**src/rtl/cdb_arbiter.sv**
```systemverilog
// cdb_arbiter: grants at most one pending functional-unit result per cycle
// and broadcasts it, registered, on the common data bus.
// Optional feature macro: CDB_ARB_RR_EN selects round-robin arbitration;
// when undefined the arbiter uses fixed priority (lowest index wins) and the
// rotating pointer register does not exist.
module cdb_arbiter #(
    parameter int NREQ = 4,
    parameter int DW   = 32,
    parameter int IW   = 3
) (
    input  logic               clk,
    input  logic               rst,
    input  logic [NREQ-1:0]    req,
    input  logic [NREQ*DW-1:0] req_data,
    input  logic [NREQ*IW-1:0] req_id,
    input  logic [NREQ-1:0]    req_int,
    output logic [NREQ-1:0]    ack,
    input  logic               cdb_hold,
    input  logic               flush,
    output logic               cdb_valid,
    output logic [DW-1:0]      cdb_data,
    output logic [IW-1:0]      cdb_id,
    output logic               cdb_int,
    output logic               err_id0
);

    localparam int PW = $clog2(NREQ);

    logic [NREQ-1:0] w_elig;
    logic [PW-1:0]   w_off;
    logic [PW-1:0]   w_win;
    logic            w_any;
    logic [NREQ-1:0] w_ack;
    logic [DW-1:0]   w_data;
    logic [IW-1:0]   w_id;
    logic            w_int;

    logic            r_cdb_valid;
    logic [DW-1:0]   r_cdb_data;
    logic [IW-1:0]   r_cdb_id;
    logic            r_cdb_int;
    logic            r_err_id0;

`ifdef CDB_ARB_RR_EN
    logic [PW-1:0]     r_ptr;
    logic [2*NREQ-1:0] w_dbl;
    logic [2*NREQ-1:0] w_rot;
    logic [PW:0]       w_sum;
`endif

    // Eligible set: requests are masked entirely during reset, flush or consumer stall.
    always_comb begin
        w_elig = req;
        if (rst || flush || cdb_hold) begin
            w_elig = '0;
        end else begin
            w_elig = req;
        end
    end

`ifdef CDB_ARB_RR_EN
    // Round-robin pick: rotate the eligible set so ptr sits at bit 0, take the lowest set bit, un-rotate.
    always_comb begin
        w_dbl = {w_elig, w_elig};
        w_rot = w_dbl >> r_ptr;
        w_off = '0;
        for (int i = NREQ - 1; i >= 0; i--) begin
            if (w_rot[i]) begin
                w_off = PW'(i);
            end else begin
                w_off = w_off;
            end
        end
        w_sum = {1'b0, r_ptr} + {1'b0, w_off};
        if (w_sum >= (PW+1)'(NREQ)) begin
            w_win = PW'(w_sum - (PW+1)'(NREQ));
        end else begin
            w_win = w_sum[PW-1:0];
        end
        w_any = |w_elig;
    end
`else
    // Fixed priority pick: the lowest-indexed eligible unit wins, independent of history.
    always_comb begin
        w_off = '0;
        for (int i = NREQ - 1; i >= 0; i--) begin
            if (w_elig[i]) begin
                w_off = PW'(i);
            end else begin
                w_off = w_off;
            end
        end
        w_win = w_off;
        w_any = |w_elig;
    end
`endif

    // One-hot grant and payload select of the winner (AND-OR mux keyed only by the grant).
    always_comb begin
        w_ack  = '0;
        w_data = '0;
        w_id   = '0;
        w_int  = 1'b0;
        for (int i = 0; i < NREQ; i++) begin
            w_ack[i] = w_any && (w_win == PW'(i));
            w_data   = w_data | (req_data[i*DW +: DW] & {DW{w_ack[i]}});
            w_id     = w_id   | (req_id[i*IW +: IW]   & {IW{w_ack[i]}});
            w_int    = w_int  | (req_int[i] & w_ack[i]);
        end
    end

    assign ack = w_ack;

    // Broadcast register: latch the winner's payload; an id-0 winner is consumed but not broadcast.
    always_ff @(posedge clk) begin
        if (rst) begin
            r_cdb_valid <= 1'b0;
            r_cdb_data  <= '0;
            r_cdb_id    <= '0;
            r_cdb_int   <= 1'b0;
            r_err_id0   <= 1'b0;
        end else if (w_any) begin
            r_cdb_valid <= (w_id != '0);
            r_cdb_data  <= w_data;
            r_cdb_id    <= w_id;
            r_cdb_int   <= w_int;
            if (w_id == '0) begin
                r_err_id0 <= 1'b1;
            end else begin
                r_err_id0 <= r_err_id0;
            end
        end else begin
            r_cdb_valid <= 1'b0;
        end
    end

`ifdef CDB_ARB_RR_EN
    // Rotating pointer: moves just past the unit granted this cycle, wrapping at NREQ.
    always_ff @(posedge clk) begin
        if (rst) begin
            r_ptr <= '0;
        end else if (w_any) begin
            if (w_win == PW'(NREQ - 1)) begin
                r_ptr <= '0;
            end else begin
                r_ptr <= w_win + PW'(1);
            end
        end else begin
            r_ptr <= r_ptr;
        end
    end
`endif

    assign cdb_valid = r_cdb_valid;
    assign cdb_data  = r_cdb_data;
    assign cdb_id    = r_cdb_id;
    assign cdb_int   = r_cdb_int;
    assign err_id0   = r_err_id0;

endmodule

```
**config.mk**
```make
export PLATFORM = asap7
export DESIGN_NAME = cdb_arbiter
export DESIGN_NICKNAME = d
export VERILOG_FILES = /design/src/rtl/cdb_arbiter.sv
export SDC_FILE = /design/constraint.sdc
export NUM_CORES = 1
export LEC_CHECK = 0
export BUFFER_PORTS_ARGS = -buffer_cell BUFx2_ASAP7_75t_R
export CAP_MARGIN = 15
export CORE_ASPECT_RATIO = 0.9
export CORE_MARGIN = 1
export CORE_UTILIZATION = 25
export CORNER = TC
export CTS_BUF_LIST = BUFx2_ASAP7_75t_R BUFx4_ASAP7_75t_R BUFx8_ASAP7_75t_R
export DETAILED_ROUTE_END_ITERATION = 6
export PLACE_DENSITY = 0.56
export RECOVER_POWER = 100
export SLEW_MARGIN = 20
export SYNTH_ARGS = -nofsm -noshare
export SYNTH_HDL_FRONTEND = slang
export SYNTH_SLANG_ARGS = --single-unit
```
**constraint.sdc**
```tcl
# times in ps, capacitances in fF
create_clock -name clk -period 320 [get_ports clk]
set_input_delay 96 -clock clk [delete_from_list [all_inputs] [get_ports clk]]
set_output_delay 96 -clock clk [all_outputs]
set_load 1 [all_outputs]
```
# == Word level (Yosys, flattened, before mapping) ==
# Index checks and enable logic that the tools add are counted.
# op_classes
n_eq_ne,3
n_mux,5
bitwise,22
reduce_logical,12
# ops
cell,n
bitwise AND 32 bit,4
bitwise OR 32 bit,3
bitwise AND 3 bit,4
bitwise OR 3 bit,3
two-way mux 2 bit,4
bitwise AND 1 bit,4
"== test 2 bit, second input constant",2
logical AND 1 bit,4
two-way mux 4 bit,1
OR reduction 4 bit,1
logical NOT 3 bit,1
bitwise OR 1 bit,3
nonzero test 3 bit,1
"== test 2 x 1 -> 1 bit, second input constant",1
logical NOT 2 bit,1
logical OR 1 bit,2
AND reduction 2 bit,1
OR reduction 2 bit,1
NOT 1 bit,1
# totals
regBits,38

# == Longest topological paths before layout ==
# Gate-level depths: netlist (run 1).
# logic_depth
ltp_word,15
depth_mapped,7

# == Worst setup path after synthesis (run 1) ==
# OpenSTA, ideal clock, no wires.
# synth_path
path_kind,input to output
startpoint,input port flush
endpoint,output port ack[0]
arrival_time_ps,213.4
path_slack_ps,10.6
stages,5
cell_sequence,NOR3x2 BUFx4f BUFx3 BUFx2 AND2x2
# synth_via
elab_chain_cells,9
elab_cells_between_ends,10
cone_classes,5 x mux; 5 x reduce/logical
# synth_lines
item,line_no,text
start: declaration,19,"input logic flush,"
logical OR 1 bit (*) (2 in a row),54,if (rst || flush || cdb_hold) begin
two-way mux 4 bit (*),54,
two-way mux 2 bit (4 in a row),87,if (w_elig[i]) begin
logical NOT 2 bit,105,w_ack[i] = w_any && (w_win == PW'(i));
logical AND 1 bit (*),105,
end: declaration,17,"output logic [NREQ-1:0] ack,"
# Mark *: on every way between the ends. The rest lies on a longest branch, timed or not.

# == Final worst setup path (run 1) ==
# layout_path
startpoint,input port rst
endpoint,output port ack[2]
# layout_via
elab_chain_cells,9
elab_cells_between_ends,10
cone_classes,1 x eq/ne; 5 x mux; 4 x reduce/logical
# layout_lines
item,line_no,text
start: declaration,12,"input logic rst,"
logical OR 1 bit (*) (2 in a row),54,
two-way mux 4 bit (*),54,
two-way mux 2 bit (4 in a row),87,
== test 2 bit,105,
logical AND 1 bit (*),105,
# Marks and branches as above.

==> results of run 1 <==
-- logic make-up after synthesis --
kind of cell           count (synthesis)
AO/OA/AOI/OAI                        143
buffers and inverters                 75
AND/OR/NAND/NOR                       15
flip-flops                            38
-- stage by stage --
step | util (%) | area [um^2]
6_report | 37.70 | 50.13
5_1_grt | 37.70 | 50.13
4_1_cts | 37.79 | 50.24
3_5_place_dp | 37.29 | 49.59
3_3_place_gp | 37.29 | 49.59
2_1_floorplan | - | 34.35
-- worst reg2reg max path: stages, from the launching register on --
cell and delay [ps]:
DFFHQNx1 54, INVx1 13, AO21x1 22, OA211x2 34
-- placed cells by master, fill, tap and decap left out, types with 2 or more instances in the layout --
cell	netlist	routed
NOR2x1	2	2
INVx1	41	41
BUFx3	3	7
OA211x2	33	33
BUFx2	26	198
AO221x1	35	35
BUFx6f	3	6
AO32x1	36	36
AO21x1	34	34
DFFHQNx1	38	38
OR4x1	2	2
BUFx4	0	5
AND3x1	3	3
AND2x2	3	3
-- registers in the layout, summed over array words and instances, names as in the netlist --
name,cells
cdb_data,32
cdb_id,3
cdb_int,1
cdb_valid,1
err_id0,1
-- per-layer routing --
metal | up-vias | track usage (%)
M1 | 1432 | -
M3 | 335 | 13.17
M4 | 101 | 4.263
M5 | 0 | 3.929
M6 | 0 | 0
M7 | - | 0
M2 | 1858 | 15.97
-- final cells by class --
class,instances,share of cell area [%]
multi-input combinational,158,36.88
inverter,41,3.578
clock buffer,7,1.309
tap,80,4.654
sequential,38,22.11
timing repair buffer,209,31.47
-- path summary, 6_finish.rpt --
kind | from | endpoint | cells past startpoint
setup / recovery | rst | ack[2] | 4
hold reg to reg | cdb_id[0] | cdb_id[0] | 1
setup reg to reg | cdb_data[17] | cdb_data[17] | 3
hold / removal | cdb_id[0] | cdb_id[0] | 1
-- report_power, final --
group,switching (mW),internal [mW]
Combinational,0.0328,0.0520
Sequential,0.00200,0.149
Clock,0.0440,0.0345
==> impl_metrics.yaml, run 1 <==
worst_setup_path:
  crit_required_ps: 224
  crit_fanout: 6
  crit_type: "input pin to output port"
  cp.arrival_ps: 212
  ff2ff_setup_slack_ps: 196
  cp_common_cell: "BUFx2"
  critPathCaptureType: "output port"
  crit_path_start_kind: "input pin"
  cp_num_buf_inv: 2
  cp_cell_sequence: "BUFx2, NOR3x2, AND3x1, BUFx2"
  critPathMaxStageDelay_ps: 44
  critPathSlowestCell: "AND3x1"
  cp_top_family: "simple AND/OR/NAND/NOR gates"
placed_design:
  place_inst: 526
  io_buffers: 193
  dp_hpwl_um: 928.6
  preCtsSetupSlack_ps: 10.46
  gp_congestion: 0.5436
final_layout:
  multi_input_area_um2: 18.49
  syn2layout_area_growth_pct: 45.93
  fin_cells: 533
  drive_gt1_share_pct: 56.29
  antennaDiodeCount: 0
  layout.nets: 605
  final-seq-area_um2: 11.08
  n_fill_cell: 678
detailed_routing:
  firstDrtPassIters: 4
  antenna_left: 0
  wl_per_cell_um: 2.265
  wl_m4_um: 162
  vias: 3726
  drc_errors: 0
  via_per_inst: 6.991
  drt_iter0_markers: 216
  wirelength_um: 1207
  wl_m3_um: 489
  top_layer_used: "M5"
  wl_m2_um: 456
cts:
  cts_buffer_depth: 2
  htree_levels: 2
  cts-root-buf: "BUFx4"
  clkLatencyLatePin_ps: 55
  cts_resized: 0
  cts_buffers: 5
  path_clk_slew_ps: 22
  cts_setup_buffers: 0
  postCtsHoldBufs: 0
  clock_sinks: 38
  cts_tree: "built"
pwr:
  power_mw: 0.3148
  leakagePower_nw: 47.24
  p_per_area_nw_per_um2: 6280
  worst_ir_drop_vdd_mv: 1.699
logic_synthesis:
  syn_area_um2: 34.35
  ys_ff_latch: 38
  synth.most_common_cell: "INVx1"
  syn_inst: 271
  synthTopCellsByCount: "41 x INVx1, 38 x DFFHQNx1, 36 x AO32x1"
  async_flop_share_pct: 0
  yosys.area_share.simple_pct: 4.754
  synthXorXnorAreaFrac_pct: 0
  synth-compound-area-share_pct: 49.11
  synthAdderAreaFrac_pct: 0
  yosysWarnings: 1
  synth_ff_type: "DFFHQNx1"
  synth_seq_area_share_pct: 32.26
  synth_top_area_cell: "DFFHQNx1"
  ys_types: 25
  avgSynthCellArea_um2: 0.1268
  synth_fp_nets: 423
  synth_comb_area_leader: "compound AO/OA/AOI/OAI gates"
  synth_top_area_share_pct: 32.26
  synthTopCellsByArea: "DFFHQNx1 32%, AO221x1 15%, AO32x1 12%"
sta:
  setup_viol: 0
  fin_ws_ps: 11.96
  holdWs_ps: 61.41
  clock.fmax_mhz: 3246
  post-route-period-util_pct: 96.26
  hold_viol_final: 0
  finalSetupTns_ps: 0
  skew_ps: 0
  relSlewSlack_pct: 75.63
  worst_pin_slew_ps: 77.99
  drv_slew: 0
  period_needed_ps: 308.0
  rsz0062_at_grt: "false"
grt:
  grt_pass1_vias: 3766
  grt_max_degree: 42
  overflow: 0
  track_usage_pct: 7.529
  grt_first_pass_wirelength_um: 1850
job:
  drv_cap: 0
die:
  core_um2: 133.0
  die_h_um: 13.12
  start_util_pct: 25.83
  die_w_um: 14.36
  fp-row-count: 40
  dieArea_um2: 188.3
  ios: 194
worst_hold_path:
  min_path_type: "flip-flop to flip-flop"
outcome:
  status: "completed"
Power figures use the tool's default switching activity.
==> run 2: changes to the inputs <==
- PLACE_DENSITY: 0.56 -> unset
==> run 2 against run 1 <==
Effect of this change: count of clock-buffer cells in the layout shrank 1; combinational power grew 0.9%; critical path depth increased by 3; sequential power barely moved; global-route usage is 0.20 points lower; clock power up 3.2%; largest cell class unchanged; critical endpoint is now err_id0; clock skew stayed put.
==> impl_metrics.yaml, run 2 (synthesis gave the netlist of run 1 again) <==
outcome:
  status: "completed"
final_layout:
  multi_input_area_um2: 18.50
  layout.nets: 609
  layout_commonest_cell: "BUFx2"
  drive_gt1_share_pct: 56.80
  final-seq-area_um2: 11.08
  antennaDiodeCount: 0
  utilization_pct: 38.00
  n_fill_cell: 687
  postLayoutCellArea_um2: 50.53
  mostFrequentLayoutCells: "195 x BUFx2, 41 x INVx1, 38 x DFFHQNx1, 36 x AO32x1, 35 x AO221x1"
  largest_register_ffs: 32
  syn2layout_area_growth_pct: 47.12
pwr:
  swShare_pct: 24.24
  power_mw: 0.3182
  comb_power_share_pct: 26.9
  internal_power_mw: 0.2410
  p_per_area_nw_per_um2: 6296
  worst_ir_drop_vdd_mv: 1.466
  clkPwrFrac_pct: 25.4
  leakagePower_nw: 48.13
  seq_power_share_pct: 47.6
  p_sw_mw: 0.07712
worst_setup_path:
  crit_path_start_kind: "input pin"
  reg2reg_depth: 3
  crit_type: "input pin to flip-flop"
  ff2ff_setup_slack_ps: 197
  cp_top_family: "buffers and inverters"
  cp_num_buf_inv: 2
  cp_cell_sequence: "BUFx2, NOR2x1, AND4x1, BUFx2, AO22x2, NOR2x1, AO32x1"
  critPathCapture: "err_id0"
  timing.critical_path.from: "req[0]"
  critPathCaptureType: "flip-flop"
  cp.arrival_ps: 354
  critPathSlowestCell: "BUFx2"
  cp.depth: 7
  rr_startpoint: "cdb_data[16]"
  critPathMaxStageDelay_ps: 72
  crit_fanout: 37
  r2r-end: "cdb_data[16]"
  crit_required_ps: 370
detailed_routing:
  wl_m4_um: 151
  wl_m2_um: 430
  drt_iter0_markers: 144
  drc_errors: 0
  firstDrtPassIters: 4
  wirelength_um: 1164
  vias: 3776
  via_per_inst: 7.045
  antenna_left: 0
  wl_per_cell_um: 2.172
  wl_m3_um: 479
die:
  die_h_um: 13.12
  dieArea_um2: 188.3
  fp-row-count: 40
  die_w_um: 14.36
  core_um2: 133.0
  ios: 194
  start_util_pct: 25.83
cts:
  cts_setup_buffers: 0
  cts_buffers: 5
  clkLatencyLatePin_ps: 54
  cts_tree: "built"
  postCtsHoldBufs: 0
  path_clk_slew_ps: 21
  clock_sinks: 38
  cts_resized: 0
  htree_levels: 2
  cts-root-buf: "BUFx4"
  cts_buffer_depth: 2
placed_design:
  dp_hpwl_um: 907.6
  post_dp_cell_area_um2: 49.99
  gp_congestion: 0.5672
  io_buffers: 193
sta:
  holdWs_ps: 58.85
  period_needed_ps: 303.6
  relSlewSlack_pct: 57.75
  finalSetupTns_ps: 0
  post-route-period-util_pct: 94.87
  clock.fmax_mhz: 3294
  hold_viol_final: 0
  worst_pin_slew_ps: 135.2
  rsz0062_at_grt: "false"
  setup_viol: 0
  drv_slew: 0
  skew_ps: 0
grt:
  global_route.usage.m3_pct: 13.01
  grt_max_degree: 38
  grt_pass1_vias: 3912
  grt_first_pass_wirelength_um: 1810
  use_m4_pct: 4.034
  overflow: 0
  grt_busiest_layer: "M2"
  track_usage_pct: 7.329
  use_m2_pct: 15.06
job:
  drv_cap: 0
worst_hold_path:
  min_path_type: "flip-flop to flip-flop"
-- run 2: changes by cell type in the layout (fill, tap and decap cells not counted), sizes merged --
cell / change
BUF: +3
-- run 2: final cells by class --
class                   instances  share of cell area [%]
inverters                      41                   3.549
flip-flops and latches         38                   21.93
clock buffers                   6                   1.356
repair buffers                213                   31.94
well taps                      80                   4.616
multi-input cells             158                   36.61
-- run 2: metal layers --
metal  up-vias  share of wire [%]
M1        1439                  -
M5           0                8.8
M3         313                 41
M7           -                  0
M2        1911                 37
M4         113                 13
M6           0                  0
-- run 2: worst min path at each step --
| stage | slack, ps | cells after the start | startpoint | endpoint |
|---|---|---|---|---|
| floorplan | 56 | 1 | cdb_id[0] | cdb_id[0] |
| global placement | 58 | 1 | cdb_id[0] | cdb_id[0] |
| detailed placement | 58 | 1 | cdb_id[0] | cdb_id[0] |
| CTS | 59 | 1 | cdb_id[0] | cdb_id[0] |
| global route | 63 | 1 | cdb_id[0] | cdb_id[0] |
| finish | 59 | 1 | cdb_id[0] | cdb_id[0] |
-- run 2: worst register-to-register path: cells and delay by family, from the launching register on --
family	cells	stage delay [ps]
AO/OA/AOI/OAI	2	56
flip-flops	1	53
buffers and inverters	1	12
-- run 2: per-stage QoR --
| step | worst slack [ps] | cells |
|---|---|---|
| after floorplan | 10.60 | 271 |
| after global placement | 12.55 | 530 |
| after detailed placement | 11.03 | 530 |
| after CTS | 21.06 | 536 |
| after global routing | 11.80 | 536 |
| final | 16.42 | 536 |
-- run 2: power by group through the flow --
stage / Combinational [mW] / Sequential, mW / Clock [mW]
5_1_grt: 0.0903 / 0.152 / 0.0869
3_5_place_dp: 0.0859 / 0.157 / 0
2_1_floorplan: 0.0410 / 0.157 / 0
4_1_cts: 0.0863 / 0.152 / 0.0842
6_report: 0.0856 / 0.152 / 0.0810
3_3_place_gp: 0.0854 / 0.157 / 0
==> run 3: changes to the inputs <==
- REMOVE_ABC_BUFFERS: unset -> 1
==> run 3 against run 2 <==
Effect of this change: first-iteration DRC count down 5.6%; combinational power about the same; largest cell class unchanged; utilization fell by 0.088 points; clock skew did not move; worst hold slack worse by 0.14 ps; power up 2.9%; critical endpoint is now ack[1].
==> impl_metrics.yaml, run 3 (synthesis gave the netlist of run 1 again) <==
pwr:
  worst_ir_drop_vdd_mv: 1.653
  leakagePower_nw: 47.56
  p_per_area_nw_per_um2: 6491
grt:
  track_usage_pct: 7.481
  grt_pass1_vias: 3820
  use_m2_pct: 16.49
  grt_max_degree: 37
  grt_busiest_layer: "M2"
  global_route.usage.m3_pct: 12.55
  use_m4_pct: 4.803
  overflow: 0
  grt_first_pass_wirelength_um: 1854
sta:
  rsz0062_at_grt: "false"
  worst_pin_slew_ps: 128.0
  clock.fmax_mhz: 3168
  relSlewSlack_pct: 60.00
  drv_slew: 0
  post-route-period-util_pct: 98.64
  period_needed_ps: 315.7
  skew_ps: 0
  hold_viol_final: 0
  holdWs_ps: 58.71
  setup_viol: 0
cts:
  clock_sinks: 38
  clkLatencyLatePin_ps: 56
  path_clk_slew_ps: 25
  cts_buffer_depth: 2
  cts_tree: "built"
  cts_setup_buffers: 0
  cts_buffers: 5
  htree_levels: 2
  cts-root-buf: "BUFx4"
die:
  die_h_um: 13.12
  ios: 194
  dieArea_um2: 188.3
  die_w_um: 14.36
  fp-row-count: 40
  start_util_pct: 25.83
  core_um2: 133.0
placed_design:
  place_inst: 526
  dp_hpwl_um: 933.7
  post_dp_cell_area_um2: 49.59
  gp_congestion: 0.5836
  io_buffers: 193
detailed_routing:
  firstDrtPassIters: 4
  drc_errors: 0
  vias: 3780
  via_per_inst: 7.079
  wl_per_cell_um: 2.240
  wirelength_um: 1196
  antenna_left: 0
  drt_iter0_markers: 136
final_layout:
  fin_cells: 534
  syn2layout_area_growth_pct: 46.78
  antennaDiodeCount: 0
  layout_commonest_cell: "BUFx2"
  utilization_pct: 37.92
  mostFrequentLayoutCells: "196 x BUFx2, 41 x INVx1, 38 x DFFHQNx1, 36 x AO32x1, 35 x AO221x1"
  drive_gt1_share_pct: 56.61
  layout.nets: 605
  postLayoutCellArea_um2: 50.42
  largest_register_ffs: 32
worst_setup_path:
  critPathCaptureType: "output port"
  cp.arrival_ps: 220
  crit_required_ps: 224
  crit_fanout: 12
  crit_type: "input pin to output port"
  crit_path_start_kind: "input pin"
worst_hold_path:
  min_path_type: "flip-flop to flip-flop"
job:
  drv_cap: 0
outcome:
  status: "completed"
[run 3: cell types whose count changed in the layout (fill, tap and decap cells not counted), sizes merged]
cell	previous run	this run
BUF	219	216
INV	41	42
[run 3: final timing paths]
| path | slack [ps] | cells after the start | end | start |
|---|---|---|---|---|
| setup / recovery | 4 | 5 | ack[1] | req[0] |
| hold / removal | 59 | 1 | cdb_id[0] | cdb_id[0] |
| setup reg to reg | 196 | 3 | cdb_data[22] | cdb_data[22] |
| hold reg to reg | 59 | 1 | cdb_id[0] | cdb_id[0] |
[run 3: what timing repair did]
item	CTS	global route
hold endpoints to repair	0	0
hold buffers	0	0
gates resized for setup	0	1
endpoints found under the setup margin	0	1
[run 3: area by class of cell]
type / instances / area (um^2)
clock buffers: 7 / 0.7582
clock inverters: 1 / 0.05832
fillers: 665 / 82.55
inverters: 41 / 1.793
multi-input cells: 158 / 18.60
flip-flops and latches: 38 / 11.08
well taps: 80 / 2.333
repair buffers: 209 / 15.79
[run 3: per-stage QoR]
stage / total power, mW / setup slack, ps / TNS (ps)
final: 0.3273 / 4.344 / 0
after global routing: 0.3388 / 0.9558 / 0
after CTS: 0.3304 / 3.463 / 0
after detailed placement: 0.2429 / -4.993 / -64.25
after global placement: 0.2424 / -1.409 / -18.31
after floorplan: 0.1924 / -103.1 / -3806
[run 3: layer usage]
| metal | part of all wire, % | wire (um) |
|---|---|---|
| M2 | 38 | 451 |
| M4 | 17 | 202 |
| M6 | 0 | 0 |
| M5 | 6.9 | 82 |
| M7 | 0 | 0 |
| M3 | 38 | 460 |
[run 3: report_power, final]
group	internal, mW	switching (mW)
combinational	0.0523	0.0334
sequential	0.149	0.00198
clock	0.0426	0.0476
total	0.244	0.0829
[run 3: critical path, cell delays in order]
cell	delay (ps)
BUFx2	30
INVx1	19
AND3x4	29
BUFx6f	20
BUFx2	21
